--- src/rtl/chase_pkg.sv ---
// rtl/chase_pkg.sv - shared mode constants, FSM encoding and defaults for the chaser control path
package chase_pkg;

  localparam logic [1:0] MODE_STOP = 2'b00;
  localparam logic [1:0] MODE_R2L  = 2'b01;
  localparam logic [1:0] MODE_L2R  = 2'b10;
  localparam logic [1:0] MODE_BNC  = 2'b11;

  localparam int DEB_CYCLES_DEF = 500000;
  localparam int BASE_DIV_DEF   = 1562500;

  typedef enum logic [1:0] {
    ST_STOP   = 2'b00,
    ST_SETTLE = 2'b01,
    ST_RUN    = 2'b10
  } state_t;

  // Lowest switch wins: SW0 > SW1 > SW2.
  function automatic logic [1:0] decode_mode(input logic [2:0] sw);
    if (sw[0])      return MODE_R2L;
    else if (sw[1]) return MODE_L2R;
    else if (sw[2]) return MODE_BNC;
    else            return MODE_STOP;
  endfunction

endpackage

--- src/rtl/debounce_bit.sv ---
// rtl/debounce_bit.sv - two-flop synchroniser followed by a consecutive-cycle debouncer
module debounce_bit
  import chase_pkg::*;
#(
  parameter int DEB_CYCLES = DEB_CYCLES_DEF
) (
  input  logic clk,
  input  logic resetn,
  input  logic raw,
  output logic stable
);

  localparam int CW = $clog2(DEB_CYCLES + 1);

  logic          sync0;
  logic          sync1;
  logic [CW-1:0] cnt;

  // Any cycle where the synchronised input agrees with the stable value restarts the count.
  always_ff @(posedge clk) begin
    if (!resetn) begin
      sync0  <= 1'b0;
      sync1  <= 1'b0;
      cnt    <= '0;
      stable <= 1'b0;
    end else begin
      sync0 <= raw;
      sync1 <= sync0;
      if (sync1 == stable) begin
        cnt <= '0;
      end else if (cnt == CW'(DEB_CYCLES - 1)) begin
        stable <= sync1;
        cnt    <= '0;
      end else begin
        cnt <= cnt + 1'b1;
      end
    end
  end

endmodule

--- src/rtl/chase_mode_ctrl.sv ---
// rtl/chase_mode_ctrl.sv - debounced mode/speed decode with step and restart pulse generation
module chase_mode_ctrl
  import chase_pkg::*;
#(
  parameter int DEB_CYCLES = DEB_CYCLES_DEF,
  parameter int BASE_DIV   = BASE_DIV_DEF
) (
  input  logic        Clock,
  input  logic        Resetn,
  input  logic [17:0] SW,
  output logic [1:0]  mode,
  output logic        step,
  output logic        restart,
  output logic [2:0]  speed
);

  localparam int PW = $clog2(BASE_DIV);

  logic [5:0] raw;
  logic [5:0] stable;
  logic       unused_sw;

  assign raw       = {SW[17:15], SW[2:0]};
  assign unused_sw = ^SW[14:3];

  for (genvar i = 0; i < 6; i++) begin : g_deb
    debounce_bit #(.DEB_CYCLES(DEB_CYCLES)) u_deb (
      .clk    (Clock),
      .resetn (Resetn),
      .raw    (raw[i]),
      .stable (stable[i])
    );
  end

  assign speed = stable[5:3];

  logic [1:0]    dec;
  state_t        state, state_n;
  logic [PW-1:0] pre, pre_n;
  logic [2:0]    ival, ival_n;
  logic          step_n, restart_n;
  logic          base_tick;
  logic [3:0]    thr;

  assign dec       = decode_mode(stable[2:0]);
  assign base_tick = (pre == PW'(BASE_DIV - 1));
  assign thr       = 4'd8 - {1'b0, speed};

  // A mode change always wins over a step that happens to be due in the same cycle.
  always_comb begin
    state_n   = state;
    pre_n     = '0;
    ival_n    = '0;
    step_n    = 1'b0;
    restart_n = 1'b0;
    unique case (state)
      ST_STOP: begin
        if (dec != MODE_STOP) begin
          state_n   = ST_SETTLE;
          restart_n = 1'b1;
        end
      end
      ST_SETTLE: begin
        if (dec != mode) begin
          restart_n = 1'b1;
          state_n   = (dec == MODE_STOP) ? ST_STOP : ST_SETTLE;
        end else if (base_tick) begin
          state_n = ST_RUN;
        end else begin
          pre_n = pre + 1'b1;
        end
      end
      ST_RUN: begin
        if (dec != mode) begin
          restart_n = 1'b1;
          state_n   = (dec == MODE_STOP) ? ST_STOP : ST_SETTLE;
        end else begin
          pre_n  = base_tick ? '0 : pre + 1'b1;
          ival_n = ival;
          if (base_tick) begin
            // >= so that a speed-up past the current count fires on this tick.
            if (({1'b0, ival} + 4'd1) >= thr) begin
              step_n = 1'b1;
              ival_n = '0;
            end else begin
              ival_n = ival + 1'b1;
            end
          end
        end
      end
      default: state_n = ST_STOP;
    endcase
  end

  always_ff @(posedge Clock) begin
    if (!Resetn) begin
      state   <= ST_STOP;
      pre     <= '0;
      ival    <= '0;
      mode    <= MODE_STOP;
      step    <= 1'b0;
      restart <= 1'b0;
    end else begin
      state   <= state_n;
      pre     <= pre_n;
      ival    <= ival_n;
      mode    <= dec;
      step    <= step_n;
      restart <= restart_n;
    end
  end

endmodule

--- config.mk ---
export PLATFORM = asap7
export DESIGN_NAME = chase_mode_ctrl
export DESIGN_NICKNAME = d
export VERILOG_FILES = /design/src/rtl/chase_pkg.sv /design/src/rtl/debounce_bit.sv /design/src/rtl/chase_mode_ctrl.sv
export SDC_FILE = /design/constraint.sdc
export NUM_CORES = 1
export LEC_CHECK = 0
export CAP_MARGIN = 10
export CORE_MARGIN = 1
export CORE_UTILIZATION = 35
export CORNER = TC
export DETAILED_ROUTE_END_ITERATION = 10
export DONT_BUFFER_PORTS = 1
export GPL_ROUTABILITY_DRIVEN = 0
export HOLD_SLACK_MARGIN = 3.0
export PLACE_DENSITY_LB_ADDON = 0.25
export SYNTH_ARGS = -nofsm -noshare
export SYNTH_HDL_FRONTEND = slang
export SYNTH_SLANG_ARGS = --single-unit
--- constraint.sdc ---
# times in ps, capacitances in fF
create_clock -name Clock -period 590 [get_ports Clock]
set_input_delay 118 -clock Clock [delete_from_list [all_inputs] [get_ports Clock]]
set_output_delay 118 -clock Clock [all_outputs]
set_load 5 [all_outputs]
* After elaboration in Yosys (flattened, before gate mapping)
Cells that the tools add are included.
Word-level totals: bits in registers 162, input port bits 20, logic and storage cells 104
Operators by class: add/sub/neg operators 10, $lt $le $gt $ge 1, eq/ne operators 19, multiplexer cells 14, bitwise logic cells 10, reduce and logical (&&, ||, !) cells 20
Operators with widths (number):
- $add A19 B1 Y19 const B | 6
- $eq A19 B19 Y1 const B | 6
- $add A21 B1 Y21 const B | 1
- $eq A21 B21 Y1 const B | 1
- $reduce_or A3 Y1 | 7
- $mux W2 | 7
- $reduce_and A2 Y1 | 6
- $not A1 Y1 | 10
- $reduce_or A4 Y1 | 2
- $eq A1 B1 Y1 | 6
- $pmux W2 S3 | 1
- $add A3 B1 Y4 const B | 1
- $ge A4 B4 Y1 | 1
- $logic_not A2 Y1 | 2
- $mux W1 | 4
- $ne A2 B2 Y1 const B | 2
- $sub A4 B3 Y4 const A | 1
- $add A3 B1 Y3 const B | 1
- $mux W3 | 1
- $ne A3 B3 Y1 const B | 1
- $reduce_and A3 Y1 | 1
- $eq A2 B1 Y1 const B | 1
- $eq A2 B2 Y1 const B | 1
- $ne A2 B2 Y1 | 1
- other kinds (3) | 3

* Logic depth before layout (Yosys ltp)
Gate-level depths: netlist of the first run.
depth in word-level cells 7, mapped depth 8, gate-level depth less buffers 5

* Cells and area by module
From an unflattened synthesis of the first run, not the netlist that was laid out.
Unflattened totals: cells, all modules 783, area, all modules 110.021 µm²
By module, submodules not included:
- debounce_bit (g_deb[0].u_deb ...) | times used 5, cells an instance 99, area an instance 14.390 µm², seq. area each 6.415 µm²
- chase_mode_ctrl | times used 1, cells an instance 189, area an instance 23.999 µm², seq. area each 8.748 µm²
- debounce_bit (g_deb[5].u_deb) | times used 1, cells an instance 99, area an instance 14.070 µm², seq. area each 6.415 µm²

* Least setup slack after synthesis of the first run
OpenSTA, ideal clock, no wires.
kind reg-to-reg, start register g_deb[0].u_deb.cnt[0], end register g_deb[0].u_deb.cnt[16], setup time 14.9 ps, arrival time 311.6 ps, required time 575.1 ps, setup slack 263.5 ps, stages on the path, launching flop included 7, clock period less this slack 326.5 ps, path through DFFHQNx1 OR5x1 OR5x1 BUFx3 OR5x1 XOR2x2 AND2x4
Between the ends: longest elaborated chain between the ends 2, elaborated cells between the ends (all ways) 3, classes of those cells add/sub (1); eq/ne (1); reduce/logical (1)
RTL lines:
- start, declared | line debounce_bit.sv:17 | logic [CW-1:0] cnt;
- start signal, assigned | line debounce_bit.sv:35 | cnt <= cnt + 1'b1;
- parallel branches: the longest is 2 deep, another holds $add A19 B1 Y19
Several ways; the timed one is not identified. A chain may end at the register's enable or synchronous reset.

* Worst setup path after layout of the first run
start register mode[1], end register pre[9]
Between the ends: longest elaborated chain between the ends 2
RTL lines:
- start, declared | line chase_mode_ctrl.sv:11 | output logic [1:0] mode,
- start signal, assigned | line chase_mode_ctrl.sv:100 | mode <= MODE_STOP;
- start signal, assigned | line chase_mode_ctrl.sv:107 | mode <= dec;
- $ne A2 B2 Y1 | line chase_mode_ctrl.sv:64, chase_mode_ctrl.sv:74
- $reduce_or A4 Y1 (no source line)
- end signal, assigned | line chase_mode_ctrl.sv:105 | pre <= pre_n;
- end, declared | line chase_mode_ctrl.sv:39 | logic [PW-1:0] pre, pre_n;
Every way passes these cells.

==> results of run 1 <==
## registers in the layout (all words and copies together), names as in the netlist
| name | flops |
|---|---|
| g_deb.u_deb.cnt | 114 |
| pre | 21 |
| g_deb.u_deb.stable | 6 |
| g_deb.u_deb.sync0 | 6 |
| g_deb.u_deb.sync1 | 6 |
| ival | 3 |
| mode | 2 |
| state | 2 |
| restart | 1 |
| step | 1 |
## worst max-delay path by stage
stage,end,slack (ps),cells past startpoint
2_1_floorplan,g_deb[0].u_deb.cnt[16],264,6
3_3_place_gp,pre[8],236,5
3_5_place_dp,pre[19],234,5
4_1_cts,pre[8],233,5
5_1_grt,pre[10],219,5
6_report,pre[9],234,5
## area by class of cell
type                            instances  area [um^2]
Tap cell                              124        3.616
Inverter                               47        2.056
Fill cell                            1248        174.0
Clock buffer                           18        3.805
Sequential cell                       162        47.24
Multi-Input combinational cell        507        50.32
Clock inverter                         14        2.814
## cell families after synthesis
kind of cell | after synthesis | share of synthesized area (%)
and+or+nand+nor | 418 | 37.70
DFF | 162 | 46.55
buffers and inverters | 72 | 3.879
AOI/OAI and AO/OA | 50 | 5.732
xor gates and xnor gates | 38 | 6.019
adders and majority gates | 1 | 0.1293
## routing by layer
metal  routed length [um]  up-vias
M6                      0        0
M2                    627     3261
M7                      0        -
M5                     42        0
M3                    719      140
M1                      -     2533
M4                     66       34
## Yosys cell counts (all sizes together)
cell / instances
DFFHQN: 162
AND3: 116
NAND2: 86
AND2: 56
OR3: 50
INV: 47
OR2: 35
OR4: 34
XOR2: 33
OAI21: 27
BUF: 25
OR5: 18
OA211: 9
AND4: 8
NOR2: 6
OA21: 6
XNOR2: 5
AND5: 4
AO21: 4
NAND3: 4
AOI211: 1
AOI21: 1
MAJ: 1
NOR3: 1
OA31: 1
OAI22: 1
## report_power, final
group | internal [W] | switching, W | leakage [nW]
sequential | 0.000326 | 0.00000111 | 35.5
clock | 0.000154 | 0.000153 | 8.15
combinational | 0.00000282 | 0.00000267 | 56.1
## through the flow
stage	instances	total power (W)	instance area, um^2	hold slack (ps)
final	872	0.0006402	109.8	31.54
after global routing	872	0.0006553	109.8	24.38
after CTS	872	0.0006451	109.8	28.33
after detailed placement	840	0.0003447	103.2	61.96
after global placement	840	0.0003446	103.2	62.25
after floorplan	741	0.0003454	101.5	60.31
## critical path: stages (launching register included)
cell	delay (ps)
DFFHQNx1	64
INVx1	39
AND5x1	48
OR3x1	41
AND4x1	98
AND3x1	46
==> results_dict.tcl, run 1 <==
set metrics [dict create \
    drv_cap 0 \
    hold_violations 0 \
    layout_commonest_cell "DFFHQNx1" \
    ys_warn_count 1 \
    cts.clk_slew.worst_paths_ps 20 \
    slew_viol_final 0 \
    gr-max-usage-layer "M2" \
    fin_util_pct 38.70 \
    die_h_um 19.03 \
    place_ws_ps 234.2 \
    cts_resized 0 \
    avgSynthCellArea_um2 0.1370 \
    ant_nets 0 \
    arrival_ps 426 \
    num_io_pins 27 \
    reg2reg_to "pre[9]" \
    ir_drop_uv 1863 \
    ys_seq_area_share_pct 46.55 \
    cts_tree "done" \
    setup.worst_path.start "mode[1]" \
    min_period_over_period_pct 60.33 \
    grt_pass1_vias 5842 \
    wire_per_inst_um 1.670 \
    initial_core_util_pct 35.76 \
    layout_setup_ws_ps 234.0 \
    clock-sinks 162 \
    worstMarginPinSlew_ps 145.3 \
    dp_hpwl_mm 1.025 \
    grt_setup_unrepaired "no" \
    fin_setup_tns_ps 0 \
    drt_iter0_drc 133 \
    wirelength_mm 1.456 \
    dieArea_um2 362.1 \
    grt_pass1_wl_mm 2.498 \
    vias 5968 \
    grtUsagem2_pct 10.98 \
    clk_latency_ps 87 \
    hp-start "SW[1]" \
    final_cell_mix "DFFHQNx1 (162), AND3x1 (115), NAND2x1 (86)" \
    period_needed_ps 356.0 \
    clock_path_buffers 2 \
    drc_errors 0 \
    max_slew_margin_pct 54.58 \
    synth.largest_area_cell "DFFHQNx1" \
    hold_buffers 0 \
    hold-path-cell-count 1 \
    setup_viol 0 \
    status "finished, final reports clean" \
    cp_data_required_time_ps 660 \
    cts_setup_buffers 0 \
    rows 62 \
    diodes 0 \
    synth_seq_cells 162 \
    vias_per_cell 6.844 \
    ff2ff_path_depth 5 \
    rrSetupSlack_ps 234 \
    startpoint_type "flip-flop" \
    fmax_mhz 2809 \
    drive_gt1_share_pct 23.80 \
    end_kind "flip-flop" \
    area_growth_pct 8.232 \
    use_m3_pct 10.24 \
    grt_start_max_net_pins 33 \
    p_leak_nw 99.73 \
    r2r-start "mode[1]" \
    cts_inserted_buffers 17 \
    synth_nets 761 \
    gr-usage-all-layers_pct 5.098 \
    grtUsagem4_pct 1.510 \
    dr.pass1.iters 4 \
    gr-total-overflow 0 \
    netlist_instances 741 \
    syn_area_um2 101.5 \
    cp_max_fo 21 \
    num-nets-final 755 \
    synth_top_area_share_pct 46.55 \
    hold_end "g_deb[1].u_deb.sync0" \
    core_um2 283.8 \
    critPathKind "reg -> reg" \
    finalClockSkew_ps 6.844 \
    root_buffer "BUFx4" \
    hold_path_class "in -> reg" \
    powerDensity_nw_per_um2 5828 \
    synth_cell_types 30 \
    synthTopCellsByArea "DFFHQNx1 (47%), AND3x1 (9.9%), NAND2x1 (7.4%), XOR2x2 (5.2%), AND2x2 (4.7%)" \
    io_buffers 0 \
    die_x_um 19.03 \
    cts_max_level 4 \
]
No activity file was read; power rests on OpenSTA's default activity.
==> inputs of run 2 (changes only) <==
==> constraint.sdc (replaced) <==
# times in ps, capacitances in fF
create_clock -name Clock -period 290 [get_ports Clock]
set_input_delay 58 -clock Clock [delete_from_list [all_inputs] [get_ports Clock]]
set_output_delay 58 -clock Clock [all_outputs]
set_load 5 [all_outputs]
==> results_dict.tcl, run 2 (synthesis results as in run 1) <==
set metrics [dict create \
    grt_pass1_wl_mm 2.739 \
    cts_tree "done" \
    vias_per_cell 6.547 \
    dp_cells 924 \
    min_period_over_period_pct 99.03 \
    final_cell_mix "DFFHQNx1 (162), AND3x1 (115), BUFx3 (90)" \
    num_io_pins 27 \
    r2r-start "g_deb[5].u_deb.cnt[0]" \
    vias 6416 \
    die_x_um 19.03 \
    worst-path-stages 5 \
    ir_drop_uv 4239 \
    finalClockSkew_ps 8.813 \
    critical_path_buf_inv_count 0 \
    fmax_mhz 3482 \
    m4_length_um 58 \
    fin_cells 980 \
    end_kind "flip-flop" \
    cts_max_level 4 \
    num-nets-final 864 \
    p_leak_nw 121.3 \
    max_slew_margin_pct 66.10 \
    rrSetupSlack_ps 3 \
    largest_reg_flops 114 \
    status "finished, final reports clean" \
    hold_path_class "in -> reg" \
    crit_family "simple AND/OR/NAND/NOR gates" \
    gr-usage-all-layers_pct 5.588 \
    drv_cap 0 \
    route.m3.wl_um 817 \
    clk_latency_ps 87 \
    drive_gt1_share_pct 33.64 \
    startpoint_type "flip-flop" \
    root_buffer "BUFx4" \
    setup.worst_path.start "g_deb[5].u_deb.cnt[0]" \
    cp_data_required_time_ps 359 \
    arrival_ps 357 \
    gr-total-overflow 0 \
    cts.clk_slew.worst_paths_ps 17 \
    diodes 0 \
    core_um2 283.8 \
    rows 62 \
    largest-register "g_deb.u_deb.cnt" \
    clock_path_buffers 2 \
    dp_hpwl_mm 1.151 \
    place_ws_ps -7.106 \
    layout_commonest_cell "DFFHQNx1" \
    wl_m2_um 687 \
    layout_setup_ws_ps 2.806 \
    biggestRegsByFlops "g_deb.u_deb.cnt: 114 flops, pre: 21 flops" \
    cp_max_fo 5 \
    cpMostUsedCell "OR5x1" \
    setup_viol 0 \
    dr.pass1.iters 4 \
    powerDensity_nw_per_um2 11310 \
    grt_start_max_net_pins 29 \
    wirelength_mm 1.591 \
    slowest_stage "OR5x1" \
    die_h_um 19.03 \
    worstMarginPinSlew_ps 108.5 \
    period_needed_ps 287.2 \
    dieArea_um2 362.1 \
    initial_core_util_pct 35.76 \
    drt_iter0_drc 94 \
    hold_violations 0 \
    area_growth_pct 16.92 \
    grt_setup_unrepaired "yes" \
    critPathMaxStageDelay_ps 56 \
    io_buffers 0 \
    drc_errors 0 \
    cts_inserted_buffers 17 \
    clock-sinks 162 \
    slew_viol_final 0 \
    fin_setup_tns_ps 0 \
    critPathKind "reg -> reg" \
    grt_pass1_vias 6362 \
    cp-endpoint "g_deb[5].u_deb.cnt[12]" \
    ant_nets 0 \
    wire_per_inst_um 1.623 \
    reg2reg_to "g_deb[5].u_deb.cnt[12]" \
    crit_chain "OR5x1, OR4x1, OR5x1, XOR2x2, AND2x2" \
    ff2ff_path_depth 5 \
]
run 2: cell type report:
class | instances | area, um^2
well taps | 124 | 3.616
inverters | 47 | 2.070
clock buffers | 24 | 5.278
repair buffers | 109 | 9.477
multi-input cells | 507 | 50.33
clock inverters | 7 | 0.6561
fillers | 1339 | 165.2
flip-flops and latches | 162 | 47.24
run 2: routing by layer:
layer	share of wire, %	track usage (%)
M2	43	11.92
M3	51	11.91
M4	3.6	1.833
M5	1.7	1.421
M6	0	0
M7	0	0
run 2: report_power, final:
part | switching [W] | internal [W] | leakage, nW
Combinational | 0.00000941 | 0.0000101 | 77.1
Clock | 0.000261 | 0.000395 | 8.79
Sequential | 0.00000145 | 0.000665 | 35.5
Total | 0.000272 | 0.00107 | 121
run 2: how the worst min path moves through the flow:
stage | startpoint | endpoint | slack (ps) | depth (start not counted)
2_1_floorplan | g_deb[0].u_deb.sync0 | g_deb[0].u_deb.sync1 | 60 | 2
3_3_place_gp | g_deb[5].u_deb.sync0 | g_deb[5].u_deb.sync1 | 61 | 2
3_5_place_dp | g_deb[5].u_deb.sync0 | g_deb[5].u_deb.sync1 | 61 | 2
4_1_cts | SW[0] | g_deb[0].u_deb.sync0 | 6 | 3
5_1_grt | SW[16] | g_deb[4].u_deb.sync0 | 3 | 3
6_report | SW[16] | g_deb[4].u_deb.sync0 | 10 | 3
run 2: through the flow:
| step | area (um^2) | utilization [%] | hold WS [ps] | total power, W |
|---|---|---|---|---|
| global route | 118.7 | 41.81 | 3.068 | 0.001370 |
| CTS | 117.9 | 41.54 | 5.590 | 0.001351 |
| finish | 118.7 | 41.81 | 10.26 | 0.001342 |
| global placement | 110.8 | 39.02 | 60.66 | 0.0007026 |
| floorplan | 101.6 | - | 60.31 | 0.0007026 |
| detailed placement | 110.8 | 39.02 | 60.80 | 0.0007028 |
run 2: timing repair:
action,4_1_cts,5_1_grt
endpoints found under the hold margin,36,2
setup buffers,2,7
hold buffers,14,2
resized for setup,1,0
pin swaps,7,9
setup endpoints to repair,8,8
run 2: worst min-delay path: stages:
cell and delay (ps):
BUFx2 15, AND2x2 17, BUFx2 17
